$ cat src/rtl/kong_pkg.sv
// Shared Kong keypad types, key map and helpers.
package kong_pkg;

    typedef logic [3:0] key_idx;

    localparam key_idx KEY_UP    = 4'd2;
    localparam key_idx KEY_LEFT  = 4'd4;
    localparam key_idx KEY_JUMP  = 4'd5;
    localparam key_idx KEY_RIGHT = 4'd6;
    localparam key_idx KEY_DOWN  = 4'd8;

    localparam int KEYPAD_COLS = 4;

    typedef enum logic [1:0] {
        DRIVE_COL0,
        DRIVE_COL1,
        DRIVE_COL2,
        DRIVE_COL3
    } scan_state_t;

    // Lowest-index set key; 0 when none are set.
    function automatic key_idx lowest_key(input logic [15:0] keys);
        lowest_key = '0;
        for (int i = 15; i >= 0; i--)
            if (keys[i]) lowest_key = key_idx'(i);
    endfunction

endpackage

$ cat src/rtl/kong_key_debounce.sv
// Per-key debouncer: the stable bit follows raw only after DEBOUNCE_SCANS
// consecutive completed scans that disagree with it.
module kong_key_debounce #(
    parameter int DEBOUNCE_SCANS = 8
) (
    input  logic clk,
    input  logic resetN,
    input  logic raw,
    input  logic scan_done,
    output logic stable
);

    logic [3:0] cnt;

    always_ff @(posedge clk or negedge resetN) begin
        if (!resetN) begin
            cnt    <= '0;
            stable <= 1'b0;
        end else if (scan_done) begin
            if (raw == stable) begin
                cnt <= '0;
            end else if (cnt == 4'(DEBOUNCE_SCANS - 1)) begin
                stable <= raw;
                cnt    <= '0;
            end else begin
                cnt <= cnt + 4'd1;
            end
        end
    end

endmodule

$ cat src/rtl/kong_keypad_ctrl.sv
// Kong keypad front end: column scan, row sync, per-key debounce, frame-coherent requests.
// Optional KONG_KEYPAD_AUTOREPEAT_EN: a held jump key re-triggers every JUMP_REPEAT_FRAMES frames.
module kong_keypad_ctrl
    import kong_pkg::*;
#(
    parameter int SCAN_DIV           = 2500,
    parameter int DEBOUNCE_SCANS     = 8,
    parameter int JUMP_REPEAT_FRAMES = 30
) (
    input  logic       clk,
    input  logic       resetN,
    input  logic       startOfFrame,
    input  logic [3:0] row_n,
    output logic [3:0] col_n,
    output logic       ask_move_up,
    output logic       ask_move_left,
    output logic       ask_move_right,
    output logic       ask_move_down,
    output logic       ask_move_jump,
    output logic       any_key,
    output logic [3:0] key_code
);

    localparam int DIV_W = $clog2(SCAN_DIV);

    scan_state_t      state;
    logic [DIV_W-1:0] div;
    logic [1:0]       col, next_col;
    logic [3:0]       row_meta, row_sync;
    logic [15:0]      raw, stable;
    logic             scan_done, jump_q, jump_edge, jump_pending, rep_hit;

    assign col      = state;
    assign next_col = col + 2'd1;

    always_ff @(posedge clk or negedge resetN) begin
        if (!resetN) begin
            row_meta <= 4'b1111;
            row_sync <= 4'b1111;
        end else begin
            row_meta <= row_n;
            row_sync <= row_meta;
        end
    end

    // Rows are sampled on the last clock of each column so the synchroniser has settled.
    always_ff @(posedge clk or negedge resetN) begin
        if (!resetN) begin
            state     <= DRIVE_COL0;
            div       <= '0;
            col_n     <= 4'b1110;
            raw       <= '0;
            scan_done <= 1'b0;
        end else begin
            scan_done <= 1'b0;
            if (div == DIV_W'(SCAN_DIV - 1)) begin
                div <= '0;
                for (int r = 0; r < KEYPAD_COLS; r++)
                    raw[{2'(r), col}] <= ~row_sync[r];
                state     <= scan_state_t'(next_col);
                col_n     <= ~(4'b0001 << next_col);
                scan_done <= (state == DRIVE_COL3);
            end else begin
                div <= div + 1'b1;
            end
        end
    end

    for (genvar k = 0; k < 16; k++) begin : g_key
        kong_key_debounce #(.DEBOUNCE_SCANS(DEBOUNCE_SCANS)) u_db (
            .clk       (clk),
            .resetN    (resetN),
            .raw       (raw[k]),
            .scan_done (scan_done),
            .stable    (stable[k])
        );
    end

    assign jump_edge = stable[KEY_JUMP] & ~jump_q;

`ifdef KONG_KEYPAD_AUTOREPEAT_EN
    logic [5:0] rep_cnt;

    assign rep_hit = startOfFrame & stable[KEY_JUMP] & ~jump_edge
                   & (rep_cnt == 6'(JUMP_REPEAT_FRAMES - 1));

    always_ff @(posedge clk or negedge resetN) begin
        if (!resetN)                              rep_cnt <= '0;
        else if (jump_edge)                       rep_cnt <= '0;
        else if (startOfFrame && stable[KEY_JUMP]) rep_cnt <= rep_hit ? 6'd0 : rep_cnt + 6'd1;
    end
`else
    // No repeat in this build; a zero period is outside the legal range, so this is constant low.
    assign rep_hit = (JUMP_REPEAT_FRAMES == 0);
`endif

    // An edge landing on startOfFrame goes straight to the output and is not queued again.
    always_ff @(posedge clk or negedge resetN) begin
        if (!resetN) begin
            jump_q         <= 1'b0;
            jump_pending   <= 1'b0;
            ask_move_up    <= 1'b0;
            ask_move_left  <= 1'b0;
            ask_move_right <= 1'b0;
            ask_move_down  <= 1'b0;
            ask_move_jump  <= 1'b0;
            any_key        <= 1'b0;
            key_code       <= '0;
        end else begin
            jump_q <= stable[KEY_JUMP];
            if (startOfFrame) begin
                jump_pending   <= rep_hit;
                ask_move_up    <= stable[KEY_UP];
                ask_move_left  <= stable[KEY_LEFT];
                ask_move_right <= stable[KEY_RIGHT];
                ask_move_down  <= stable[KEY_DOWN];
                ask_move_jump  <= jump_pending | jump_edge;
                any_key        <= |stable;
                key_code       <= lowest_key(stable);
            end else if (jump_edge) begin
                jump_pending <= 1'b1;
            end
        end
    end

endmodule
$ cat config.mk
export PLATFORM = asap7
export DESIGN_NAME = kong_keypad_ctrl
export DESIGN_NICKNAME = d
export VERILOG_FILES = /design/src/rtl/kong_pkg.sv /design/src/rtl/kong_key_debounce.sv /design/src/rtl/kong_keypad_ctrl.sv
export SDC_FILE = /design/constraint.sdc
export NUM_CORES = 1
export LEC_CHECK = 0
export BUFFER_PORTS_ARGS = -buffer_cell BUFx2_ASAP7_75t_R
export CAP_MARGIN = 0
export CORE_MARGIN = 1.5
export CORE_UTILIZATION = 45
export CORNER = WC
export CTS_BUF_LIST = BUFx4_ASAP7_75t_R BUFx8_ASAP7_75t_R
export DETAILED_ROUTE_END_ITERATION = 8
export PLACE_DENSITY_LB_ADDON = 0.3
export SKIP_LAST_GASP = 1
export SLEW_MARGIN = 40
export SYNTH_ARGS = -nofsm -noshare
export SYNTH_HDL_FRONTEND = slang
export SYNTH_SLANG_ARGS = --single-unit
$ cat constraint.sdc
# times in ps, capacitances in fF
create_clock -name clk -period 470 [get_ports clk]
set_input_delay 70.5 -clock clk [delete_from_list [all_inputs] [get_ports clk]]
set_output_delay 70.5 -clock clk [all_outputs]
set_load 2 [all_outputs]
==> results.toml, run 1 <==
[layout]
multi_input_comb_area_um2 = 35.7
finish.cell_count_without_fillers = 896
diodes = 0
fraction_of_final_layout_cells_sized_beyond_drive_strength_1_pct = 23.7
fin_area_um2 = 109
layout-area-overhead-vs-synth_pct = 17.0
nFillCells = 973
final_core_util_pct = 54.1
num-nets-final = 786
seqCellArea_um2 = 51.2

[power_and_ir_drop]
vdd.ir_drop.worst_mv = 1.97
areal_power_density_over_the_cells_mw_per_mm2 = 3630
p_comb_share_pct = 5.5
netSwitchingPower_mw = 0.118
power_switching_share_pct = 29.9
clock_network_fraction_of_total_power_pct = 55.2
power.internal_mw = 0.275
total_leakage_power_nw = 1200
p_seq_share_pct = 39.3

[yosys]
synth.cell_area_um2 = 92.8
syn_area_per_cell_um2 = 0.154
ys_warn_count = 1
syn-instance-count = 601
ys_seq_elements = 135
synthDistinctLibCells = 28
portion_of_the_post_synthesis_area_used_by_sequential_elements_pct = 55.1

[sta]
period_share_pct = 94.4
final.min_clock_period_ps = 444
fin_setup_tns_ps = 0
worst_slew_pin_slew_ps = 131
clock-skew-final_ps = 7.71
setup_repair_after_global_routing_missed_its_margin = "false"
drv_slew = 0
relative_slew_slack_pct = 59.2
clock.fmax_mhz = 2250
finalSetupViolations = 0
fin_worst_hold_slack_ps = 17.1
finalHoldViolCount = 0

[floorplan]
area_enclosed_by_the_die_boundary_um2 = 301
fp.coreArea_um2 = 201
die-height_um = 17.4
ioPinCount = 21
floorplan.initialDensity_pct = 46.2
num_rows = 52
x_dimension_of_the_die_um = 17.4

[grt]
first_global_vias = 5478
grt_max_degree = 65
grt.overflow.total = 0
grt_pass1_wl_um = 2580
groute.usage.overall_pct = 6.48

[placed_design]
numPlacedInstances = 847
place.port_buffers = 20
placed_area_um2 = 103
hpwlAfterDp_um = 1120
place_congestion = 0.564

[routing]
drt_iter0_drc = 141
routed_wire_length_per_instance_um = 1.74
detail_route.first_pass.iterations = 4
totalWireLength_um = 1560
detailroute.wirelength.m3_um = 824
postRouteAntennaNets = 0
post_drt_via_cell_ratio = 6.46
routed-via-count = 5786
drcViolationCount = 0
wirelength_m2_um = 615
m4WireLength_um = 101

[clock_network]
cts_tree = "done"
worstSkewPairLatency_ps = 115
clock_sink_total = 135
numCtsBuffers = 17
cts_max_level = 4
cts_resized = 0
cts-root-to-sink-buffers = 2
clkSlewWorstSetupHoldPaths_ps = 25
cts.root.buffer_cell = "BUFx4_ASAP7_75t_R"
post_cts_setup_buffer_count = 0

[job]
max_cap_viol_count = 0

[setup_path]
timing.critical_path.required_ps = 553
critPathArrivalTime_ps = 527
worst-setup-path-type = "flop to flop"
reg2reg_setup_slack_ps = 26
largest_fanout_on_the_critical_path = 4
r2r.worst_path.cells = 5
worst_r2r_startpoint = "div[2]"
r2r-end = "div[10]"
startpoint_type = "flop"
worstSetupEndpointType = "flop"

[worst_hold_path]
min-delay-path-class = "input pin to async pin"

[run_status]
outcome = "finished clean"
==> power by group through the flow <==
stage / sequential, mW / combinational (mW) / clock, mW
floorplan: 0.159 / 0.0104 / 0
global placement: 0.159 / 0.0182 / 0
detailed placement: 0.159 / 0.0184 / 0
CTS: 0.155 / 0.0194 / 0.221
global route: 0.155 / 0.0234 / 0.230
finish: 0.155 / 0.0215 / 0.217
==> how the worst max path moves through the flow <==
stage | from | endpoint | cells past startpoint | slack, ps
final | div[2] | div[10] | 5 | 26
after global routing | div[2] | div[10] | 5 | 18
after CTS | div[2] | div[10] | 5 | 27
after detailed placement | div[2] | div[10] | 5 | 32
after global placement | div[2] | div[10] | 5 | 40
after floorplan | div[0] | div[11] | 5 | 10
==> registers in the layout (all words and copies together) (netlist names), 2 cells and up <==
| signal | flops |
|---|---|
| div | 12 |
| g_key.u_db.stable | 16 |
| key_code | 4 |
| col | 2 |
| row_sync | 4 |
| col_n | 4 |
| raw | 16 |
| g_key.u_db.cnt | 64 |
| row_meta | 4 |
==> worst max-delay path, cell delays in order (launching register included) <==
cell and delay [ps]:
DFFASRHQNx1_ASAP7_75t_R 116, OR5x1_ASAP7_75t_R 83, OR4x1_ASAP7_75t_R 66, BUFx2_ASAP7_75t_R 41, OR3x1_ASAP7_75t_R 53, XOR2x2_ASAP7_75t_R 53
==> placed cells by master (no fill, tap or decap), types with 4 or more instances in the layout <==
cell type                netlist  layout
AND3x1_ASAP7_75t_R            24      24
OA21x2_ASAP7_75t_R            38      38
NAND2x1_ASAP7_75t_R           30      30
NOR2x1_ASAP7_75t_R            39      39
DFFASRHQNx1_ASAP7_75t_R      135     135
OA211x2_ASAP7_75t_R           10      10
AO32x1_ASAP7_75t_R             4       4
AO21x1_ASAP7_75t_R            49      49
INVx1_ASAP7_75t_R             87      86
INVx2_ASAP7_75t_R              0       4
BUFx6f_ASAP7_75t_R             0       4
AND4x1_ASAP7_75t_R            12      12
AOI21x1_ASAP7_75t_R           29      29
BUFx2_ASAP7_75t_R             27      46
OR4x1_ASAP7_75t_R              8       8
OAI21x1_ASAP7_75t_R           21      21
BUFx8_ASAP7_75t_R              0      18
OR3x1_ASAP7_75t_R             20      20
AND2x2_ASAP7_75t_R            13      13
OR2x2_ASAP7_75t_R             16      16
TIEHIx1_ASAP7_75t_R            1     135
INVx3_ASAP7_75t_R              0       4
XOR2x2_ASAP7_75t_R            22      22
==> cell type report <==
| type | count | share of cell area [%] |
|---|---|---|
| Sequential cell | 135 | 47.1 |
| Tap cell | 104 | 2.79 |
| Tie cell | 135 | 5.44 |
| Clock buffer | 20 | 3.09 |
| Timing Repair Buffer | 53 | 4.30 |
| Clock inverter | 12 | 0.859 |
| Multi-Input combinational cell | 350 | 32.9 |
| Inverter | 87 | 3.52 |
==> Yosys cell counts, drive strengths merged <==
master	n	area, um^2
OAI21	21	2.45
INV	87	3.81
OA211	10	1.17
AO22	3	0.394
XNOR2	2	0.321
NAND3	1	0.160
NAND2	30	2.62
OA22	1	0.146
AND3	24	2.10
OR2	16	1.40
AO32	4	0.467
AND2	13	1.14
DFFASRHQN	135	51.2
TIEHI	1	0.0437
NOR2	39	3.41
AND4	12	1.22
OR5	3	0.350
BUF	28	2.06
NOR3	3	0.481
AOI21	29	3.38
OR3	20	1.75
XOR2	22	3.53
OR4	8	0.816
OA21	38	3.88
AO21	49	4.29
AO221	1	0.146
AND5	1	0.117
==> layer usage <==
| layer | track usage [%] | share of wire (%) | vias up |
|---|---|---|---|
| M5 | 1.29 | 1.2 | 0 |
| M3 | 13.4 | 53 | 209 |
| M6 | 0 | 0 | 0 |
| M1 | - | - | 2199 |
| M2 | 14.6 | 39 | 3350 |
| M4 | 2.27 | 6.5 | 28 |
| M7 | 0 | 0 | - |
==> stage by stage <==
stage	power, mW	setup slack (ps)
finish	0.394	26.4
global route	0.408	17.7
CTS	0.395	27.0
detailed placement	0.177	32.1
global placement	0.177	39.8
floorplan	0.169	9.57
==> kinds of logic (layout without fill, tap and decap cells) <==
group / after synthesis / in the layout / synth area share, %
compound gates: 156 / 156 / 17.6
xor+xnor: 24 / 24 / 4.15
buf+inv: 115 / 172 / 6.31
flops: 135 / 135 / 55.1
other cells: 1 / 135 / 0.0471
simple gates: 170 / 170 / 16.8
==> timing repair <==
| action | CTS | global route |
|---|---|---|
| endpoints found under the hold margin | 54 | 11 |
| setup endpoints to repair | 0 | 0 |
| hold buffers | 9 | 6 |
(Power assumes the default switching activity.)
==> inputs of run 2 (changes only) <==
--- a/config.mk
+++ b/config.mk
@@ -5,6 +5,7 @@
 export SDC_FILE = /design/constraint.sdc
 export NUM_CORES = 1
 export LEC_CHECK = 0
+export ABC_AREA = 0
 export BUFFER_PORTS_ARGS = -buffer_cell BUFx2_ASAP7_75t_R
 export CAP_MARGIN = 0
 export CORE_MARGIN = 1.5
@@ -13,6 +14,7 @@
 export CTS_BUF_LIST = BUFx4_ASAP7_75t_R BUFx8_ASAP7_75t_R
 export DETAILED_ROUTE_END_ITERATION = 8
 export PLACE_DENSITY_LB_ADDON = 0.3
+export SETUP_SLACK_MARGIN = 50.0
 export SKIP_LAST_GASP = 1
 export SLEW_MARGIN = 40
 export SYNTH_ARGS = -nofsm -noshare
==> run 2 against run 1 <==
Effect of this change: fmax grew 2.6%; die area did not move; flip-flop and latch count unchanged; critical endpoint unchanged; largest cell class unchanged; highest routed layer unchanged.
==> results.toml, run 2 (synthesis results as in run 1) <==
[sta]
relative_slew_slack_pct = 59.9
fin_setup_tns_ps = 0
clock-skew-final_ps = 7.13
setup_repair_after_global_routing_missed_its_margin = "true"
final.min_clock_period_ps = 432
finalSetupViolations = 0
clock.fmax_mhz = 2310
period_share_pct = 92.0
final.setup.worst_slack_ps = 37.8
worst_slew_pin_slew_ps = 128
drv_slew = 0
finalHoldViolCount = 0

[job]
max_cap_viol_count = 0

[floorplan]
area_enclosed_by_the_die_boundary_um2 = 301
floorplan.initialDensity_pct = 46.2
ioPinCount = 21
die-height_um = 17.4
x_dimension_of_the_die_um = 17.4
fp.coreArea_um2 = 201
num_rows = 52

[placed_design]
hpwlAfterDp_um = 1130
detailedPlace.worstSlack_ps = 22.9
place_congestion = 0.552
place.port_buffers = 20

[power_and_ir_drop]
p_seq_share_pct = 40.0
vdd.ir_drop.worst_mv = 1.85
areal_power_density_over_the_cells_mw_per_mm2 = 3540
clock_network_fraction_of_total_power_pct = 54.5
power.internal_mw = 0.270
power_switching_share_pct = 30.2
total_leakage_power_nw = 1220
p_comb_share_pct = 5.5
netSwitchingPower_mw = 0.117

[layout]
diodes = 0
layout_top_registers = "g_key.u_db.cnt (64), g_key.u_db.stable (16), raw (16)"
fraction_of_final_layout_cells_sized_beyond_drive_strength_1_pct = 25.2
layout-area-overhead-vs-synth_pct = 18.0
largest_reg_flops = 64
largest-register = "g_key.u_db.cnt"
most-common-layout-cells = "DFFASRHQNx1_ASAP7_75t_R, TIEHIx1_ASAP7_75t_R, INVx1_ASAP7_75t_R"
num-nets-final = 799

[setup_path]
worst-setup-path-type = "flop to flop"
worst_path_largest_cell_delay_ps = 109
cpLargestDelayFamily = "simple AND/OR/NAND/NOR gates"
cpMaxStageDelayCell = "DFFASRHQNx1_ASAP7_75t_R"
largest_fanout_on_the_critical_path = 4
cp_cell_sequence = "OR5x1 -> OR4x1 -> BUFx3 -> OR3x1 -> XOR2x2"
timing.critical_path.required_ps = 552
startpoint_type = "flop"
critPathBufInv = 1
critPathArrivalTime_ps = 514
worstSetupEndpointType = "flop"

[grt]
groute.usage.overall_pct = 6.56
grt_pass1_wl_um = 2610
grt.overflow.total = 0
first_global_vias = 5472
grt_max_degree = 69

[routing]
postRouteAntennaNets = 0
totalWireLength_um = 1600
post_drt_via_cell_ratio = 6.51
routed_wire_length_per_instance_um = 1.76
drt_iter0_drc = 62
detail_route.first_pass.iterations = 4
drcViolationCount = 0
routed-via-count = 5922

[clock_network]
numCtsBuffers = 17
cts_tree = "done"
cts_max_level = 4
worstSkewPairLatency_ps = 114
cts-root-to-sink-buffers = 2
cts.root.buffer_cell = "BUFx4_ASAP7_75t_R"
clock_sink_total = 135
clkSlewWorstSetupHoldPaths_ps = 24

[run_status]
outcome = "finished clean"

[worst_hold_path]
min-delay-path-class = "input pin to flop"
==> run 2: path summary, 6_finish.rpt <==
check	slack, ps	start	end	cells after the start
worst max-delay path	38	div[2]	div[10]	5
worst min-delay path	8	row_n[2]	row_meta[2]	3
worst max register to register	38	div[2]	div[10]	5
worst min register to register	65	row_meta[2]	row_sync[2]	1
max in group asynchronous	293	resetN	raw[4]	6
min in group asynchronous	19	resetN	g_key[1].u_db.cnt[3]	4
==> run 2: power groups by stage <==
stage,Sequential (mW),Clock (mW),Combinational (mW)
floorplan,0.159,0,0.0104
global placement,0.159,0,0.0182
detailed placement,0.159,0,0.0184
CTS,0.155,0.215,0.0196
global route,0.155,0.224,0.0232
finish,0.155,0.211,0.0214
==> run 2: worst reg2reg max path: stages, from the launching register on <==
cell and delay (ps):
DFFASRHQNx1_ASAP7_75t_R 109, OR5x1_ASAP7_75t_R 80, OR4x1_ASAP7_75t_R 73, BUFx3_ASAP7_75t_R 38
OR3x1_ASAP7_75t_R 49, XOR2x2_ASAP7_75t_R 52
==> run 2: metal layers <==
layer | part of all wire, % | wire, um | global-route usage, %
M4 | 7.4 | 118 | 1.98
M5 | 1.4 | 22 | 1.65
M2 | 39 | 617 | 15.0
M7 | 0 | 0 | 0
M3 | 53 | 840 | 13.4
M6 | 0 | 0 | 0
==> run 2: repair_timing <==
action                                  CTS  global route
pin swaps                                 6            10
gates resized for setup                   5             1
hold buffers                             10             3
cloned                                    0             2
endpoints found under the hold margin    56            16
endpoints found under the setup margin   18            18
setup buffers                             4             6
==> run 2: through the flow <==
step	instance area [um^2]	instances	hold WS [ps]	util, %	power, mW
finish	110	909	8.14	54.5	0.388
global route	110	909	0.732	54.5	0.402
CTS	108	896	0.526	53.8	0.389
detailed placement	103	850	67.8	51.2	0.177
global placement	103	850	67.7	51.2	0.177
floorplan	98.7	735	27.7	-	0.169
==> run 2: final cells by class <==
| class | instances | area (um^2) |
|---|---|---|
| clock buffer | 19 | 3.18 |
| clock inverter | 13 | 0.977 |
| fill | 969 | 91.3 |
| inverter | 87 | 3.82 |
| multi-input combinational | 352 | 36.0 |
| sequential | 135 | 51.2 |
| tap | 104 | 3.03 |
| tie | 135 | 5.90 |
| timing repair buffer | 64 | 5.48 |
==> inputs of run 3 (changes only) <==
==> constraint.sdc (replaced) <==
# times in ps, capacitances in fF
create_clock -name clk -period 470 [get_ports clk]
set_input_delay 23.5 -clock clk [delete_from_list [all_inputs] [get_ports clk]]
set_output_delay 23.5 -clock clk [all_outputs]
set_load 2 [all_outputs]
==> run 3 against run 2 <==
Effect of this change: clock power is 3% higher; design area rose by 0.41%; die area unchanged; largest power group unchanged.
==> results.toml, run 3 (synthesis results as in run 1) <==
[placed_design]
place_congestion = 0.553
place.port_buffers = 20
hpwlAfterDp_um = 1120
numPlacedInstances = 847

[sta]
fin_worst_hold_slack_ps = 13.0
final.min_clock_period_ps = 418
setup_repair_after_global_routing_missed_its_margin = "true"
relative_slew_slack_pct = 55.5
clock.fmax_mhz = 2390
fin_setup_tns_ps = 0
worst_slew_pin_slew_ps = 142
clock-skew-final_ps = 8.11
drv_slew = 0
finalSetupViolations = 0
period_share_pct = 88.9
finalHoldViolCount = 0

[clock_network]
worstSkewPairLatency_ps = 114
numCtsBuffers = 17
cts-root-to-sink-buffers = 2
cts_tree = "done"
clkSlewWorstSetupHoldPaths_ps = 24
cts_max_level = 4
cts.root.buffer_cell = "BUFx4_ASAP7_75t_R"
clock_sink_total = 135

[routing]
postRouteAntennaNets = 0
drcViolationCount = 0
routed-via-count = 5961
detail_route.first_pass.iterations = 4
post_drt_via_cell_ratio = 6.53
routed_wire_length_per_instance_um = 1.73
totalWireLength_um = 1580
drt_iter0_drc = 102

[setup_path]
startpoint = "div[1]"
startpoint_type = "flop"
critPathArrivalTime_ps = 500
timing.critical_path.required_ps = 552
cp_cell_sequence = "OR5x1 -> OR4x1 -> BUFx3 -> OR3x1 -> XOR2x2"
worst_path_largest_cell_delay_ps = 99
cpLargestDelayFamily = "simple AND/OR/NAND/NOR gates"
largest_fanout_on_the_critical_path = 4
worst-setup-path-type = "flop to flop"
worst_r2r_startpoint = "div[1]"
critPathBufInv = 1
worstSetupEndpointType = "flop"
cpMaxStageDelayCell = "DFFASRHQNx1_ASAP7_75t_R"

[layout]
largest_reg_flops = 64
most-common-layout-cells = "DFFASRHQNx1_ASAP7_75t_R, TIEHIx1_ASAP7_75t_R, INVx1_ASAP7_75t_R"
finish.cell_count_without_fillers = 913
layout-area-overhead-vs-synth_pct = 18.5
layout_top_registers = "g_key.u_db.cnt (64), g_key.u_db.stable (16), raw (16)"
num-nets-final = 803
diodes = 0
fraction_of_final_layout_cells_sized_beyond_drive_strength_1_pct = 25.8
largest-register = "g_key.u_db.cnt"

[grt]
grt_max_degree = 35
first_global_vias = 5551
grt_pass1_wl_um = 2630
grt.overflow.total = 0
groute.usage.overall_pct = 6.59

[floorplan]
x_dimension_of_the_die_um = 17.4
fp.coreArea_um2 = 201
floorplan.initialDensity_pct = 46.2
area_enclosed_by_the_die_boundary_um2 = 301
ioPinCount = 21
num_rows = 52
die-height_um = 17.4

[power_and_ir_drop]
areal_power_density_over_the_cells_mw_per_mm2 = 3590
total_leakage_power_nw = 1230
vdd.ir_drop.worst_mv = 1.71

[run_status]
outcome = "finished clean"

[worst_hold_path]
min-delay-path-class = "input pin to flop"
holdCritStartpoint = "row_n[3]"

[job]
max_cap_viol_count = 0
run 3: timing repair:
| action | in CTS | in global routing |
|---|---|---|
| setup buffers | 2 | 9 |
| resized for setup | 5 | 0 |
| hold buffers | 23 | 0 |
| pin swaps | 1 | 7 |
| endpoints found under the setup margin | 19 | 20 |
| endpoints found under the hold margin | 124 | 0 |
run 3: final cells by class:
class / count / area [um^2]
Tap cell: 104 / 3.03
Clock buffer: 23 / 3.66
Inverter: 87 / 3.82
Clock inverter: 9 / 0.612
Sequential cell: 135 / 51.2
Multi-Input combinational cell: 350 / 35.8
Timing Repair Buffer: 70 / 6.02
Fill cell: 1008 / 90.9
Tie cell: 135 / 5.90
run 3: final timing paths:
check                                   endpoint  slack [ps]  cells past startpoint
hold reg to reg                      row_sync[2]          67                      1
max in group asynchronous                 raw[3]         250                      7
setup / recovery                         div[10]          52                      5
hold / removal                       row_meta[3]          13                      5
setup reg to reg                         div[10]          52                      5
min in group asynchronous  g_key[10].u_db.cnt[0]          19                      5
run 3: worst register-to-register path, stage by stage, from the launching register on:
cell,delay (ps)
DFFASRHQNx1_ASAP7_75t_R,99
OR5x1_ASAP7_75t_R,83
OR4x1_ASAP7_75t_R,62
BUFx3_ASAP7_75t_R,37
OR3x1_ASAP7_75t_R,53
XOR2x2_ASAP7_75t_R,53
run 3: power breakdown:
group / switching [mW] / internal [mW]
Combinational: 0.0149 / 0.00644
Sequential: 0.000979 / 0.154
Clock: 0.0966 / 0.121
run 3: routing by layer:
metal	global-route usage, %	wire, um	vias up	share of wire [%]
M7	0	0	-	0
M6	0	0	0	0
M5	1.53	28	0	1.8
M4	2.51	132	27	8.4
M3	13.5	825	289	52
M2	14.7	594	3412	38
M1	-	-	2233	-
run 3: through the flow:
| stage | setup slack [ps] | utilization, % | instance area [um^2] | power, mW |
|---|---|---|---|---|
| finish | 52.0 | 54.8 | 110 | 0.395 |
| global route | 43.5 | 54.8 | 110 | 0.410 |
| CTS | 45.3 | 54.4 | 109 | 0.398 |
| detailed placement | 33.7 | 51.4 | 103 | 0.178 |
| global placement | 39.9 | 51.0 | 103 | 0.177 |
| floorplan | 9.57 | - | 98.7 | 0.169 |
